File: src/rtl/adder_result_fifo.sv
// rtl/adder_result_fifo.sv - first-word-fall-through FIFO buffering adder results, drop-on-full
// Optional drop counter enabled by defining ADDER_FIFO_DROP_CNT_EN.
module adder_result_fifo #(
    parameter int G_DATA_WIDTH = 8,
    parameter int G_DEPTH      = 4,
    parameter int G_CNT_WIDTH  = 16
) (
    input  logic                      i_clk,
    input  logic                      i_rst,
    input  logic                      i_valid,
    input  logic [G_DATA_WIDTH-1:0]   i_C,
    output logic                      o_valid,
    input  logic                      i_ready,
    output logic [G_DATA_WIDTH-1:0]   o_C,
    output logic [$clog2(G_DEPTH):0]  o_count,
    output logic                      o_full,
    output logic                      o_empty,
    output logic                      o_overflow
`ifdef ADDER_FIFO_DROP_CNT_EN
    ,
    output logic [G_CNT_WIDTH-1:0]    o_drop_cnt
`endif
);

    localparam int PW = $clog2(G_DEPTH);
    localparam int CW = PW + 1;

    logic [G_DATA_WIDTH-1:0] mem [G_DEPTH];
    logic [PW-1:0]           wr_ptr;
    logic [PW-1:0]           rd_ptr;
    logic                    push;
    logic                    pop;
    logic                    drop;

    assign o_empty = (o_count == '0);
    assign o_full  = (o_count == CW'(G_DEPTH));
    assign o_valid = !o_empty;
    assign o_C     = o_valid ? mem[rd_ptr] : '0;

    // A pop in the same cycle frees the slot a full-FIFO push needs.
    assign pop  = o_valid && i_ready;
    assign push = i_valid && (!o_full || pop);
    assign drop = i_valid && o_full && !pop;

    always_ff @(posedge i_clk) begin
        if (!i_rst && push) begin
            mem[wr_ptr] <= i_C;
        end
    end

    always_ff @(posedge i_clk) begin
        if (i_rst) begin
            wr_ptr     <= '0;
            rd_ptr     <= '0;
            o_count    <= '0;
            o_overflow <= 1'b0;
        end else begin
            if (push) begin
                wr_ptr <= wr_ptr + 1'b1;
            end
            if (pop) begin
                rd_ptr <= rd_ptr + 1'b1;
            end
            if (push && !pop) begin
                o_count <= o_count + 1'b1;
            end else if (pop && !push) begin
                o_count <= o_count - 1'b1;
            end
            if (drop) begin
                o_overflow <= 1'b1;
            end
        end
    end

`ifdef ADDER_FIFO_DROP_CNT_EN
    always_ff @(posedge i_clk) begin
        if (i_rst) begin
            o_drop_cnt <= '0;
        end else if (drop && (o_drop_cnt != '1)) begin
            o_drop_cnt <= o_drop_cnt + 1'b1;
        end
    end
`endif

endmodule

File: config.mk
export PLATFORM = ihp-sg13g2
export DESIGN_NAME = adder_result_fifo
export DESIGN_NICKNAME = d
export VERILOG_FILES = /design/src/rtl/adder_result_fifo.sv
export SDC_FILE = /design/constraint.sdc
export NUM_CORES = 1
export LEC_CHECK = 0
export BUFFER_PORTS_ARGS = -buffer_cell sg13g2_buf_2
export CAP_MARGIN = 5
export CORE_ASPECT_RATIO = 1.1
export CORE_UTILIZATION = 52
export CTS_CLUSTER_DIAMETER = 40
export CTS_CLUSTER_SIZE = 4
export DETAILED_ROUTE_END_ITERATION = 8
export HOLD_SLACK_MARGIN = 0.02
export PLACE_DENSITY = 0.76
export SYNTH_ARGS = -nofsm -noshare
export SYNTH_HDL_FRONTEND = slang
export SYNTH_SLANG_ARGS = --single-unit
File: constraint.sdc
create_clock -name i_clk -period 1 [get_ports i_clk]
set_input_delay 0.1 -clock i_clk [delete_from_list [all_inputs] [get_ports i_clk]]
set_output_delay 0.1 -clock i_clk [all_outputs]
set_load 0.02 [all_outputs]
File: ihp-sg13g2_excerpts/config.mk
# Excerpt of ihp-sg13g2/config.mk
# The design's config.mk overrides what is set with ?=.
export DONT_USE_CELLS += \
sg13g2_lgcp_1 \
sg13g2_sighold \
sg13g2_slgcp_1 \
sg13g2_dfrbp_2
export IO_PLACER_V ?= Metal2
export IO_PLACER_H ?= Metal3
export CORE_MARGIN ?= 17.5
export PLACE_DENSITY ?= 0.65
export MIN_ROUTING_LAYER    ?= Metal2
export MAX_ROUTING_LAYER    ?= Metal5
File: ihp-sg13g2_excerpts/tech.lef
# Excerpt of ihp-sg13g2/lef/sg13g2_tech.lef
LAYER Metal2
  TYPE ROUTING ;
  DIRECTION VERTICAL ;
  PITCH 0.48 ;
  WIDTH 0.20 ;
END Metal2
LAYER Metal3
  TYPE ROUTING ;
  DIRECTION HORIZONTAL ;
  PITCH 0.42 ;
  WIDTH 0.20 ;
END Metal3
LAYER Metal4
  TYPE ROUTING ;
  DIRECTION VERTICAL ;
  PITCH 0.48 ;
  WIDTH 0.20 ;
END Metal4
LAYER Metal5
  TYPE ROUTING ;
  DIRECTION HORIZONTAL ;
  PITCH 0.42 ;
  WIDTH 0.20 ;
END Metal5
# Excerpt of ihp-sg13g2/lef/sg13g2_stdcell.lef
SITE CoreSite
  CLASS CORE ;
  SIZE 0.48 BY 3.78 ;
END CoreSite
File: ihp-sg13g2_excerpts/setRC.tcl
# Excerpt of ihp-sg13g2/setRC.tcl
# kohm/um and pF/um, for estimates until the routed wires are extracted.
set_layer_rc -layer Metal2 -resistance 2.53519E-03 -capacitance 1.69121E-04
set_layer_rc -layer Metal3 -resistance 1.54329E-03 -capacitance 1.82832E-04
set_layer_rc -layer Metal4 -resistance 6.31424E-04 -capacitance 1.66454E-04
set_layer_rc -layer Metal5 -resistance 6.84051E-04 -capacitance 8.57431E-05
set_wire_rc -signal -resistance 2.07259E-03 -capacitance 1.73072E-04
set_wire_rc -clock -resistance 2.48603E-03 -capacitance 1.44812E-04
File: ihp-sg13g2_excerpts/cells.lib
/* An excerpt, not the whole library; the values are those that the flow read. Cells: for some kinds
   of gate, the type with the most total area after synthesis of the first run. Some cells of the
   worst setup path after layout of the first run are included. Delay tables are given for some arcs
   of that path, cut to the rows and columns near its slews and loads. Where several tables fit an
   arc's edges, the slowest sets its delay; tables that set no delay on this path are left out.
   Other cells, attributes and tables are omitted. */
/* ihp-sg13g2/lib/sg13g2_stdcell_typ_1p20V_25C.lib */
library (sg13g2_stdcell_typ_1p20V_25C) {
  delay_model : table_lookup;
  capacitive_load_unit (1,pf);
  leakage_power_unit : "1pW";
  time_unit : "1ns";
  voltage_unit : "1V";
  input_threshold_pct_fall : 50;
  input_threshold_pct_rise : 50;
  nom_temperature : 25;
  nom_voltage : 1.2;
  output_threshold_pct_fall : 50;
  output_threshold_pct_rise : 50;
  slew_lower_threshold_pct_fall : 20;
  slew_lower_threshold_pct_rise : 20;
  slew_upper_threshold_pct_fall : 80;
  slew_upper_threshold_pct_rise : 80;
  operating_conditions (sg13g2_stdcell_typ_1p20V_25C) {
    process : 1;
    temperature : 25;
    voltage : 1.2;
  }
  lu_table_template (TIMING_DELAY_7x7ds1) {
    variable_1 : input_net_transition;
    variable_2 : total_output_net_capacitance;
  }
  cell (sg13g2_and2_1) {
    area : 9.072;
    cell_leakage_power : 137.61;
    pin (X) {
      direction : "output";
      function : "(A*B)";
      max_capacitance : 0.3;
      timing () {
        related_pin : "A";
        timing_sense : positive_unate;
        timing_type : combinational;
        cell_fall (TIMING_DELAY_7x7ds1) {
          index_1 ("0.0186, 0.0966");
          index_2 ("0.001, 0.0234");
          values ( \
            "0.0563805, 0.112298", \
            "0.0899375, 0.147249" \
          );
        }
      }
    }
    pin (A) {
      direction : "input";
      capacitance : 0.00254256;
      rise_capacitance : 0.00254437;
      fall_capacitance : 0.00254074;
    }
    pin (B) {
      direction : "input";
      capacitance : 0.00253612;
      rise_capacitance : 0.0025895;
      fall_capacitance : 0.00248274;
    }
  }
  cell (sg13g2_buf_16) {
    area : 45.36;
    cell_leakage_power : 1385.39;
    pin (X) {
      direction : "output";
      function : "A";
      max_capacitance : 4.8;
    }
    pin (A) {
      direction : "input";
      capacitance : 0.0170499;
      rise_capacitance : 0.0173358;
      fall_capacitance : 0.016764;
    }
  }
  cell (sg13g2_buf_8) {
    area : 23.5872;
    pin (X) {
      direction : "output";
      function : "A";
      max_capacitance : 2.4;
      timing () {
        related_pin : "A";
        timing_sense : positive_unate;
        timing_type : combinational;
        cell_fall (TIMING_DELAY_7x7ds1) {
          index_1 ("0.0186, 0.0966");
          index_2 ("0.001, 0.1872");
          values ( \
            "0.0630408, 0.128584", \
            "0.100198, 0.166951" \
          );
        }
      }
    }
    pin (A) {
      direction : "input";
      capacitance : 0.00856578;
      rise_capacitance : 0.00870885;
      fall_capacitance : 0.00842272;
    }
  }
  cell (sg13g2_dfrbpq_1) {
    area : 48.9888;
    cell_leakage_power : 510.516;
    pin (Q) {
      direction : "output";
      function : "IQ";
      max_capacitance : 0.3;
    }
    pin (CLK) {
      direction : "input";
      capacitance : 0.00276968;
      rise_capacitance : 0.00296935;
      fall_capacitance : 0.00253673;
    }
    pin (D) {
      direction : "input";
      capacitance : 0.00141962;
      rise_capacitance : 0.00140953;
      fall_capacitance : 0.00142972;
    }
    pin (RESET_B) {
      direction : "input";
      capacitance : 0.00508666;
      rise_capacitance : 0.00509659;
      fall_capacitance : 0.00507838;
    }
    ff (IQ,IQN) {
      clear : "RESET_B'";
      clocked_on : "CLK";
      next_state : "D";
    }
  }
  cell (sg13g2_dfrbpq_2) {
    area : 50.8032;
    pin (Q) {
      direction : "output";
      function : "IQ";
      max_capacitance : 0.6;
      timing () {
        related_pin : "CLK";
        timing_sense : non_unate;
        timing_type : rising_edge;
        cell_rise (TIMING_DELAY_7x7ds1) {
          index_1 ("0.0186, 0.0966");
          index_2 ("0.001, 0.0468, 0.078");
          values ( \
            "0.167479, 0.239245, 0.282804", \
            "0.205028, 0.276785, 0.320311" \
          );
        }
      }
    }
    pin (CLK) {
      direction : "input";
      capacitance : 0.00277906;
      rise_capacitance : 0.00297907;
      fall_capacitance : 0.00254571;
    }
    pin (D) {
      direction : "input";
      capacitance : 0.00142328;
      rise_capacitance : 0.00141333;
      fall_capacitance : 0.00143324;
    }
    pin (RESET_B) {
      direction : "input";
      capacitance : 0.00513072;
      rise_capacitance : 0.00514108;
      fall_capacitance : 0.00512209;
    }
    ff (IQ,IQN) {
      clear : "RESET_B'";
      clocked_on : "CLK";
      next_state : "D";
    }
  }
  cell (sg13g2_mux2_1) {
    area : 18.144;
    cell_leakage_power : 246.339;
    pin (X) {
      direction : "output";
      function : "(!S*A0)+(S*A1)";
      max_capacitance : 0.3;
    }
    pin (A0) {
      direction : "input";
      capacitance : 0.00278055;
      rise_capacitance : 0.00282301;
      fall_capacitance : 0.00273808;
    }
    pin (A1) {
      direction : "input";
      capacitance : 0.00288461;
      rise_capacitance : 0.0029269;
      fall_capacitance : 0.00284232;
    }
    pin (S) {
      direction : "input";
      capacitance : 0.00505031;
      rise_capacitance : 0.00509659;
      fall_capacitance : 0.00500403;
    }
  }
  cell (sg13g2_mux4_1) {
    area : 38.1024;
    pin (X) {
      direction : "output";
      function : "(A0*(!S0*!S1))+(A1*(S0*!S1))+(A2*(!S0*S1))+(A3*(S0*S1))";
      max_capacitance : 0.3;
      timing () {
        related_pin : "S0";
        timing_sense : negative_unate;
        timing_type : combinational;
        when : "(A2 * !A3 * S1)";
        cell_fall (TIMING_DELAY_7x7ds1) {
          index_1 ("0.0186, 0.0966, 0.174");
          index_2 ("0.001, 0.0234");
          values ( \
            "0.194835, 0.275779", \
            "0.234428, 0.315231", \
            "0.259685, 0.3404" \
          );
        }
      }
    }
    pin (A0) {
      direction : "input";
      capacitance : 0.0027824;
      rise_capacitance : 0.00282588;
      fall_capacitance : 0.00273892;
    }
    pin (A1) {
      direction : "input";
      capacitance : 0.00275974;
      rise_capacitance : 0.00280055;
      fall_capacitance : 0.00271894;
    }
    pin (A2) {
      direction : "input";
      capacitance : 0.00278105;
      rise_capacitance : 0.0028228;
      fall_capacitance : 0.0027393;
    }
    pin (A3) {
      direction : "input";
      capacitance : 0.00284281;
      rise_capacitance : 0.00288339;
      fall_capacitance : 0.00280222;
    }
    pin (S0) {
      direction : "input";
      capacitance : 0.00824878;
      rise_capacitance : 0.00983066;
      fall_capacitance : 0.0066669;
    }
    pin (S1) {
      direction : "input";
      capacitance : 0.00501805;
      rise_capacitance : 0.0050733;
      fall_capacitance : 0.0049628;
    }
  }
  cell (sg13g2_nor2_1) {
    area : 7.2576;
    cell_leakage_power : 82.9235;
    pin (Y) {
      direction : "output";
      function : "!(A+B)";
      max_capacitance : 0.3;
    }
    pin (A) {
      direction : "input";
      capacitance : 0.00304068;
      rise_capacitance : 0.00301218;
      fall_capacitance : 0.00306918;
    }
    pin (B) {
      direction : "input";
      capacitance : 0.00291906;
      rise_capacitance : 0.00299277;
      fall_capacitance : 0.00284534;
    }
  }
}
* Word-level counts from Yosys, hierarchy flattened
Memory sizes are Yosys's and may differ from the RTL's. A register that Yosys moved wholly into a read port is not among the register bits.
Index checks and enable logic that the tools add are counted.
** Operators by class
- $add $sub $neg :: 4
- Equality and inequality tests :: 1
- Multiplexer cells :: 7
- Reduce and logical (&&, ||, !) cells :: 15
** Operators with widths (count)
- 8-bit two-way mux :: 1
- 1-bit logical AND :: 7
- 3-bit two-way mux :: 2
- 1-bit zero test :: 5
- 2-bit by 1-bit adder with 2-bit output, second input constant :: 2
- 2-bit two-way mux :: 2
- 3-bit by 1-bit adder with 3-bit output, second input constant :: 1
- 3-bit equality test, second input constant :: 1
- 3-bit zero test :: 1
- 3-bit by 1-bit subtractor with 3-bit output, second input constant :: 1
- 1-bit two-way mux :: 2
- 2-bit nonzero test :: 1
- 1-bit logical OR :: 1
** Word-level totals
- Register bits :: 8
- Memory bits (writable) :: 32
- Input port bits :: 12
- Output and inout port bits :: 15
- Word-level logic and storage cells :: 32
- Memories kept :: 1
** Memory list
- mem :: depth 4, bits a word 8, read ports 1, clocked after memory_dff 1, wr ports 1, RTL line 28 : logic [G_DATA_WIDTH-1:0] mem [G_DEPTH];

* Logic depth before layout (Yosys ltp)
Gate-level depths: netlist of the first run.
- Word-level depth :: 9
- Gate-level depth with buffers :: 7
- Gate-level depth less buffers :: 5

* Least setup slack after synthesis of the first run
Ideal clock, no wire load.
- Kind :: register to register
- Start :: register o_count[1]
- End :: register (tool-made name)
- Setup time :: 0.119 ns
- Data arrival time :: 1.057 ns
- Data required time :: 0.881 ns
- Slack :: -0.176 ns
- Cell stages (with the launch flop) :: 8
- Buffers on the path :: 2
- Period minus slack after synthesis :: 1.176 ns
- Cell sequence :: dfrbpq_1 buf_2 nor3_1 inv_1 buf_2 nand2_1 xor2_1 nor2_1
** RTL lines
- start, declared :: RTL line 15 : output logic [$clog2(G_DEPTH):0] o_count,
- start signal, assigned :: RTL line 65 : o_count <= o_count + 1'b1;
- start signal, assigned :: RTL line 67 : o_count <= o_count - 1'b1;

* Use of the excerpt's cells after synthesis of the first run
** Instances and area
- dfrbpq_1 :: count 42, total area 2057.5 sq um
- mux2_1 :: count 33, total area 598.8 sq um
- mux4_1 :: count 8, total area 304.8 sq um
- buf_16 :: count 2, total area 90.7 sq um
- and2_1 :: count 8, total area 72.6 sq um
- nor2_1 :: count 10, total area 72.6 sq um
- types not in the excerpt (24) :: count 50, total area 515.3 sq um
- total :: count 153, total area 3712.3 sq um

* Slew, load and delay along the final worst setup path of the first run
Loads are pin plus wire capacitance. Wire resistance can move a delay away from a plain table lookup.
** Start of the path
- Kind :: register to output
- Launch clock arrival :: 0.2258 ns
** Arcs
- dfrbpq_2 :: pins CLK->Q, transitions rise->rise, wire delay to the input 0.0000 ns, slew at the input 0.0447 ns, fanout 1, load capacitance 0.0209 pF, arc delay 0.2110 ns
- buf_16 :: pins A->X, transitions rise->rise, wire delay to the input 0.0003 ns, slew at the input 0.0545 ns, fanout 8, load capacitance 0.1036 pF, arc delay 0.0931 ns
- mux4_1 :: pins S0->X, transitions rise->fall, wire delay to the input 0.0012 ns, slew at the input 0.0394 ns, fanout 1, load capacitance 0.0065 pF, arc delay 0.2253 ns
- and2_1 :: pins A->X, transitions fall->fall, wire delay to the input 0.0001 ns, slew at the input 0.0475 ns, fanout 1, load capacitance 0.0087 pF, arc delay 0.0882 ns
- buf_8 :: pins A->X, transitions fall->fall, wire delay to the input 0.0000 ns, slew at the input 0.0370 ns, fanout 1, load capacitance 0.0282 pF, arc delay 0.0812 ns
** End of the path
- Data arrival time :: 0.9271 ns
- Data required time :: 0.9000 ns
- Slack :: -0.0271 ns

==> metrics.txt, run 1 <==
status=finished with violations; failing checks=negative setup slack; critical path peak fanout=8; Clk Latency, worst-skew pair=230 ps; number of max-cap violations=0; Avg Inst Size Synth=24.3 um^2; CP max stage delay=230 ps; Initial DRT Pass Iterations=4; final setup vio count=8; First DRT Iteration DRCs=61; CTS buffer count=9; Least-Margin Pin Slew=175 ps; total track usage=6.19%; Combinational Power Share=15.5%; DRT Metal2 WL=3740 um; Internal=between 3000 and 4000 uW; # rows=23; Buf+Inv Stages, Crit Path=2; WL Metal3=2290 um; Critical-path top delay cell=mux4_1; die height=124 um; Reg clk slew, reported paths=approximately 50 ps; GR Overflow Total=0; number of global-route vias before repair=between 1000 and 1500; Core Region=0.00697 mm^2; CTS root buffer=buf_4; H-tree Lvls=3; Setup Crit Path Kind=reg2out; antenna cells=0; die width=about 120 um; Final WS setup=-27.1 ps; filler cell count=around 320; initial core utilization=53.3%; initial antenna violation count=0; Worst path top cell family by delay=multiplexers; largest net degree at the start of global routing=9; Synth cell types=30; Max clock buf depth=2; number of remaining DRC errors=0; Via density=5.43; synthesized instance count=153; Layout Skew=4.61 ps; part of the cycle the worst path needs=103%; register bit total from synthesis=between 40 and 50; DPL Wire Length=4490 um; sequential power share=67.5%; Fmax=0.974 GHz; crit path DAT=930 ps; share of cells above drive strength 1=23.0%; gp weighted congestion=0.467; Slew Viols, Final=0; Via Count=1326; Layout Cell Area excl Fill=0.00463 mm^2; Syn. warnings=1; max-fanout violation count=0; Crit. End Element=output port; Final Hold Fails=0; min Tclk post-route=just over 1000 ps; CP Launch Type=flop; final antenna-violating net count=0; TritonCTS clock tree=built; placed inst area=0.00426 mm^2; Syn Std Cell Area=0.00371 mm^2; I/O pin cnt=27; first-pass GRT wire length=9530 um; CTS sink cnt=42; sw frac=between 15 and 20%; Leak Pwr=0.180 uW; CP required=900 ps; pwr/cell area=between 900 and 1000 mW/mm^2; Tap Cells=0; Total Nets Final=between 200 and 300; unrepaired setup endpoints after global routing=true; Max VDD drop=7.08 mV; die area=0.0143 mm^2; Switch Pwr=between 700 and 800 uW; Place WS=around 53 ps; Routed WL=6100 um; synth-to-layout area growth=24.6%; port bufs=26; Metal4 WL=67 um; CP cell instances=buf_16 -> mux4_1 -> and2_1 -> buf_8; slew margin rel.=93.0%; Avg WL per Cell=25.0 um; HP Class=in2reg; Clock Power Share=17.0%; register area share after synthesis=55.4%
## metrics by stage
stage               total power [uW]  instances  setup TNS, ps  hold WS (ps)  util, %
detailed placement              3570        222              0           260     61.1
global placement                3530        222              0           247     61.1
global route                    4510        244          -1530          60.8     66.4
finish                          4340        244           -150          80.3     66.4
floorplan                       3390        194           -380           216        -
CTS                             4340        242           -425          73.6     65.0
## cells in the mapped netlist
cell | instances | area share [%]
nor2_2 | 1 | 0.29
nor2_1 | 10 | 2.0
nand3b_1 | 2 | 0.68
tiehi | 1 | 0.20
and2_1 | 8 | 2.0
buf_4 | 2 | 0.78
a221oi_1 | 2 | 0.78
a21oi_1 | 6 | 1.5
buf_16 | 2 | 2.4
a21o_1 | 1 | 0.34
nor4_1 | 1 | 0.29
o21ai_1 | 2 | 0.49
dfrbpq_1 | 42 | 55
or2_1 | 1 | 0.24
and4_1 | 1 | 0.39
nor3_1 | 1 | 0.24
nor2b_2 | 1 | 0.34
nor3_2 | 1 | 0.44
nor2b_1 | 2 | 0.49
inv_1 | 3 | 0.44
mux4_1 | 8 | 8.2
buf_1 | 1 | 0.20
nand3_1 | 3 | 0.73
nand2_1 | 4 | 0.78
xor2_1 | 3 | 1.2
nand2b_1 | 2 | 0.49
mux2_1 | 33 | 16
buf_2 | 6 | 1.5
xnor2_1 | 2 | 0.78
and3_1 | 1 | 0.34
## cells in the final DEF (no fill, tap or decap), types with 2 or more instances in the layout
| cell type | Yosys | layout |
|---|---|---|
| tiehi | 1 | 42 |
| xor2_1 | 3 | 3 |
| nand3b_1 | 2 | 2 |
| nand2_1 | 4 | 4 |
| xnor2_1 | 2 | 2 |
| buf_8 | 0 | 10 |
| dfrbpq_1 | 42 | 37 |
| dfrbpq_2 | 0 | 5 |
| o21ai_1 | 2 | 2 |
| nor3_2 | 1 | 2 |
| a221oi_1 | 2 | 2 |
| mux4_1 | 8 | 8 |
| buf_1 | 1 | 9 |
| nand2b_1 | 2 | 2 |
| nor2_1 | 10 | 10 |
| a21oi_1 | 6 | 5 |
| nor2b_2 | 1 | 2 |
| nand3_1 | 3 | 3 |
| inv_1 | 3 | 8 |
| and2_1 | 8 | 8 |
| buf_2 | 6 | 22 |
| buf_4 | 2 | 11 |
| mux2_1 | 33 | 33 |
| dlygate4sd3_1 | 0 | 2 |
## worst reg2reg max path: cells and delay by family, from the launching register on
kind            cells  stage delay (ps)
mux                 1              130
buf+inv             2              210
compound gates      1               90
simple gates        2              250
flops               1              200
## flip-flops by register name, indices dropped and copies added, names as in the netlist, named ones only
| name | flops |
|---|---|
| mem | 32 |
| o_overflow | 1 |
| o_count | 3 |
| rd_ptr | 2 |
| wr_ptr | 2 |
## what timing repair did
item                                   in CTS  in global routing
resized for setup                           5                  9
pin swaps                                   3                  2
endpoints found under the hold margin       1                  0
setup endpoints to repair                  10                 42
hold buffers                                2                  0
setup buffers                               3                  2
## cell families (layout without fill, tap and decap cells)
| kind of cell | count (synthesis) | in the layout | synth area share [%] |
|---|---|---|---|
| flip-flops | 42 | 42 | 55.4 |
| multiplexers | 41 | 41 | 24.3 |
| AND/OR/NAND/NOR | 39 | 39 | 9.68 |
| buffers and inverters | 14 | 64 | 5.33 |
| other | 1 | 42 | 0.196 |
| AO/OA/AOI/OAI | 11 | 11 | 3.08 |
| XOR/XNOR | 5 | 5 | 1.96 |
## path summary, 6_finish.rpt
check | slack [ps] | to | from | depth (start not counted)
worst min register to register | 300 | o_overflow | o_overflow | 2
worst max register to register | 0 | mem[1][0] | o_count[2] | 6
worst max-delay path | -30 | o_C[2] | flop | 4
worst min-delay path | 80 | mem[1][3] | i_C[3] | 2
## area by class of cell
class | instances | area, um^2 | share of cell area [%]
Tie cell | 42 | 305 | 6.59
Sequential cell | 42 | 2070 | 44.7
Clock inverter | 6 | 32.7 | 0.706
Inverter | 3 | 18.1 | 0.392
Multi-Input combinational cell | 96 | 1470 | 31.7
Clock buffer | 9 | 131 | 2.82
Timing Repair Buffer | 46 | 608 | 13.1
## routing by layer
metal   up-vias  global-route usage, %  part of all wire [%]
Metal5        -                      0                     0
Metal4        0                 0.0997                   1.1
Metal3       16                   8.50                    38
Metal2      591                   17.5                    61
Metal1      719                      -                     -
## power by group through the flow
stage | registers, uW | logic (uW) | clock network, uW
4_1_cts | 2930 | 649 | 755
2_1_floorplan | 2900 | 490 | 0
3_5_place_dp | 2960 | 607 | 0
6_report | 2930 | 674 | 736
3_3_place_gp | 2950 | 588 | 0
5_1_grt | 2960 | 730 | 813
(Power assumes the default switching activity.)
==> run 2, diff against run 1 <==
--- a/config.mk
+++ b/config.mk
@@ -5,15 +5,16 @@
 export SDC_FILE = /design/constraint.sdc
 export NUM_CORES = 1
 export LEC_CHECK = 0
+export ABC_AREA = 1
 export BUFFER_PORTS_ARGS = -buffer_cell sg13g2_buf_2
 export CAP_MARGIN = 5
 export CORE_ASPECT_RATIO = 1.1
-export CORE_UTILIZATION = 52
+export CORE_UTILIZATION = 51
 export CTS_CLUSTER_DIAMETER = 40
 export CTS_CLUSTER_SIZE = 4
 export DETAILED_ROUTE_END_ITERATION = 8
 export HOLD_SLACK_MARGIN = 0.02
-export PLACE_DENSITY = 0.76
+export PLACE_DENSITY = 0.74
 export SYNTH_ARGS = -nofsm -noshare
 export SYNTH_HDL_FRONTEND = slang
 export SYNTH_SLANG_ARGS = --single-unit
==> metrics.txt, run 2 <==
die height=124 um; Global Route Metal2 Usage=19.8%; Slew Viols, Final=0; first-pass GRT wire length=11400 um; CTS buffer count=9; Reg with most FFs=mem; part of the cycle the worst path needs=108%; max-fanout violation count=0; min Tclk post-route=1080 ps; largest net degree at the start of global routing=9; Max clock buf depth=2; Clk Latency, worst-skew pair=230 ps; GR Overflow Total=0; pwr/cell area=around 1000 mW/mm^2; share of cells above drive strength 1=34.5%; synth top area cells=dfrbpq_1 56%, o21ai_1 12%, nand2_1 7.4%, a21oi_1 7.3%, inv_1 5.3%; Final Hold Fails=0; crit path DAT=980 ps; number of remaining DRC errors=0; Crit. End Element=output port; number of global-route vias before repair=1915; synth-to-layout area growth=42.2%; CTS sink cnt=42; port bufs=26; Syn Std Cell Area=approximately 0.0037 mm^2; Tap Cells=0; Top Registers=mem x32, o_count x3; register area share after synthesis=55.6%; number of max-cap violations=0; Worst path top cell family by delay=buffers and inverters; final setup vio count=20; post-synth top area share=55.6%; Initial DRT Pass Iterations=4; max reg flops=32; CP Launch Type=flop; most common cell in the netlist=o21ai_1; non-filler cells, final=354; cts hold-fix bufs=0; CP dominant cell by count=a21oi_2; synthesized instance count=between 200 and 250; # rows=23; First DRT Iteration DRCs=~160; Buf+Inv Stages, Crit Path=4; Top FF cell, synth=dfrbpq_1; HP Class=in2reg; Avg WL per Cell=roughly 21 um; TritonCTS clock tree=built; die area=around 0.014 mm^2; final antenna-violating net count=0; Max VDD drop=10.6 mV; total track usage=7.02%; failing checks=negative setup slack; register bit total from synthesis=42; largest area contributor in the netlist=dfrbpq_1; Core Region=0.00701 mm^2; initial core utilization=52.8%; I/O pin cnt=27; Final WS setup=-75.8 ps; antenna cells=0; Setup Crit Path Kind=reg2out; Routed WL=7530 um; Via density=5.40; Synth cell types=19; Inst Count DP=328; Via Count=1912; Commonest cells post-synth=50 x o21ai_1, 42 x dfrbpq_1, 38 x nand2_1; Leak Pwr=0.149 uW; gp weighted congestion=0.485; Layout Skew=slightly above 8 ps; CTS root buffer=buf_4; status=finished with violations; Worst Hold Margin=47.3 ps; H-tree Lvls=3; Total Nets Final=361; Most Crowded Layer GR=Metal2; unrepaired setup endpoints after global routing=true; Critical-path top delay cell=dfrbpq_2; Metal3 GRT Util=9.43%; DPL Wire Length=4900 um; CP max stage delay=roughly 200 ps; Least-Margin Pin Slew=approximately 190 ps; Avg Inst Size Synth=15.6 um^2; Reg clk slew, reported paths=50 ps; most common cell after layout, fill and taps aside=o21ai_1; initial antenna violation count=0; CP required=900 ps; grt Metal4 use=0.298%; critical path peak fanout=5; slew margin rel.=92.4%; Fmax=0.930 GHz; commonest non-fill, non-tap cells in the layout=50 x o21ai_1, 42 x tiehi, 39 x dfrbpq_1, 38 x inv_1, 26 x nand2_2; CP cell instances=inv_4 -> buf_1 -> buf_2 -> a21oi_2 -> o21ai_1 -> a21oi_2 -> buf_8; Syn. warnings=1; die width=116 um
run 2: per-layer routing:
layer	share of wire [%]	routed length, um
Metal2	59	4420
Metal3	38	2840
Metal4	3.6	272
Metal5	0	0
run 2: power by group:
| part | internal (uW) | total, uW | switching (uW) |
|---|---|---|---|
| Sequential | 2890 | 3030 | 141 |
| Combinational | 752 | 1500 | 752 |
| Clock | 360 | 751 | 391 |
run 2: kinds of logic after synthesis:
family          after synthesis  share of synthesized area [%]
simple gates                 69                           15.7
compound gates               80                           19.6
other cells                   1                          0.196
buf+inv                      46                           8.97
flops                        42                           55.6
run 2: cell type report:
class                   count  area (um^2)
flip-flops and latches     42         2060
clock inverters             6         32.7
fillers                   322         1750
clock buffers              10          138
tie cells                  42          305
repair buffers             68         1010
inverters                  37          232
multi-input cells         149         1490
run 2: metrics by stage:
stage	TNS [ps]	util [%]	cell area (um^2)	worst slack, ps	power, uW
after floorplan	-421	-	4000	-45.5	3620
after global placement	-11.0	63.2	4430	-7.88	3950
after detailed placement	-135	63.2	4430	-27.6	3990
after CTS	-198	70.4	4940	-31.4	5050
after global routing	-2770	75.1	5270	-139	5530
final	-685	75.1	5270	-75.8	5280
run 2: final timing paths:
| path | startpoint | to | slack, ps | cells after the start |
|---|---|---|---|---|
| setup / recovery | flop | o_C[5] | -80 | 7 |
| hold / removal | i_C[7] | mem[0][7] | 50 | 3 |
| setup reg to reg | o_count[0] | mem[1][5] | -30 | 7 |
| hold reg to reg | mem[1][0] | mem[1][0] | 300 | 2 |
run 2: what timing repair did:
item	in CTS	in global routing
endpoints found under the setup margin	28	44
setup buffers	6	7
pin swaps	11	16
gates resized for setup	38	54
run 2: worst reg2reg max path, stage by stage, from the launching register on:
cell and delay (ps):
dfrbpq_2 200, nor2_2 40, nand3_1 80, nand2_2 70, nor2_2 80, nand3_1 180
buf_4 160, o21ai_1 100
==> run 3, diff against run 2 <==
==> constraint.sdc (replaced) <==
create_clock -name i_clk -period 1 [get_ports i_clk]
set_input_delay 0.1 -clock i_clk [delete_from_list [all_inputs] [get_ports i_clk]]
set_output_delay 0.1 -clock i_clk [all_outputs]
set_load 0.05 [all_outputs]
==> metrics.txt, run 3 (synthesis results as in run 2) <==
initial core utilization=a little over half; most common cell after layout, fill and taps aside=o21ai_1; Worst path top cell family by delay=simple AND/OR/NAND/NOR gates; Initial DRT Pass Iterations=4; Reg clk slew, reported paths=50 ps; Leak Pwr=0.150 uW; Layout Skew=between 3 and 4 ps; HP Class=in2reg; crit path DAT=between 1000 and 1500 ps; H-tree Lvls=3; CTS buffer count=9; Core Region=0.00701 mm^2; Top Registers=mem x32, o_count x3; CTS root buffer=buf_4; Worst Hold Margin=47.3 ps; initial antenna violation count=0; Layout Cell Area excl Fill=roughly 0.0054 mm^2; Clk Latency, worst-skew pair=220 ps; Max clock buf depth=2; Final Hold Fails=0; CP dominant cell by count=nor2_2; largest net degree at the start of global routing=9; Critical-path top delay cell=dfrbpq_2; die width=about 120 um; final setup vio count=47; GR Overflow Total=0; final antenna-violating net count=0; Avg WL per Cell=19.6 um; Setup Crit Path Kind=reg2reg; # rows=23; max reg flops=32; antenna cells=0; cts hold-fix bufs=0; number of global-route vias before repair=1764; unrepaired setup endpoints after global routing=true; status=finished with violations; Reg with most FFs=mem; Fmax=between 0.8 and 0.9 GHz; number of max-cap violations=0; Total Nets Final=366; TritonCTS clock tree=built; CP cell instances=nor2_2 -> buf_1 -> nand3_1 -> nand4_1 -> buf_2 -> nor2_2 -> buf_4 -> nand2_1 -> o21ai_1; DPL Wire Length=4780 um; Least-Margin Pin Slew=around 150 ps; CP required=1080 ps; die height=124 um; min Tclk post-route=1120 ps; Buf+Inv Stages, Crit Path=3; max-fanout violation count=0; first-pass GRT wire length=~10000 um; Crit. End Element=flop; CTS sink cnt=42; Final WS setup=-119 ps; slew margin rel.=94.2%; failing checks=negative setup slack; part of the cycle the worst path needs=112%; I/O pin cnt=27; Slew Viols, Final=0; pwr/cell area=1030 mW/mm^2; CP Launch Type=flop; commonest non-fill, non-tap cells in the layout=50 x o21ai_1, 42 x tiehi, 37 x inv_1, 37 x dfrbpq_1, 29 x buf_2; Routed WL=between 7000 and 8000 um; Tap Cells=0; Via density=5.29; number of remaining DRC errors=0; port bufs=26; CP max stage delay=about 200 ps; Max VDD drop=5.39 mV; First DRT Iteration DRCs=102; critical path peak fanout=5; synth-to-layout area growth=46.3%; share of cells above drive strength 1=37.2%; final core utilization=77.3%; Via Count=approximately 1900; total track usage=6.41%; placed inst area=0.00446 mm^2; gp weighted congestion=0.468; die area=about 0.014 mm^2
==> run 3: through the flow <==
step | total power [uW] | setup TNS (ps) | setup WS (ps) | cells
2_1_floorplan | 3840 | -2190 | -95.6 | 279
3_3_place_gp | 4200 | 0 | 43.2 | 326
3_5_place_dp | 4230 | 0 | 30.3 | 326
4_1_cts | 5240 | -571 | -68.1 | 346
5_1_grt | 5840 | -5510 | -192 | 358
6_report | 5600 | -1800 | -119 | 358
==> run 3: area by class of cell <==
class                           count  area, um^2
Multi-Input combinational cell    149        1500
Clock inverter                      6        32.7
Tie cell                           42         305
Clock buffer                        9         131
Inverter                           37         238
Sequential cell                    42        2070
Timing Repair Buffer               73        1140
Fill cell                         280        1590
==> run 3: what timing repair did <==
item                                    4_1_cts  5_1_grt
pin swaps                                    12       10
setup buffers                                 6       13
endpoints found under the setup margin        9       51
endpoints found under the hold margin         0        0
resized for setup                            42       65
==> run 3: per-layer routing <==
layer	track usage [%]	routed length (um)	vias up
Metal4	0	307	0
Metal3	9.01	2700	50
Metal5	0	0	-
Metal2	17.8	4010	832
Metal1	-	-	1013
==> run 3: path summary, 6_finish.rpt <==
check / start / to / slack, ps / cells after the start
max: o_count[1] / mem[2][0] / -120 / 9
min: i_C[1] / mem[0][1] / 50 / 3
max reg2reg: o_count[1] / mem[2][0] / -120 / 9
min reg2reg: mem[1][5] / mem[1][5] / 300 / 2
==> run 3: power breakdown <==
part,switching (uW),internal [uW],total (uW)
Clock,384,349,733
Combinational,948,898,1850
Sequential,128,2890,3020
==> run 3: tightest hold or removal path: cells and delay by family <==
family,cells,cell delay [ps]
buf+inv,1,70
compound gates,1,40
simple gates,1,30
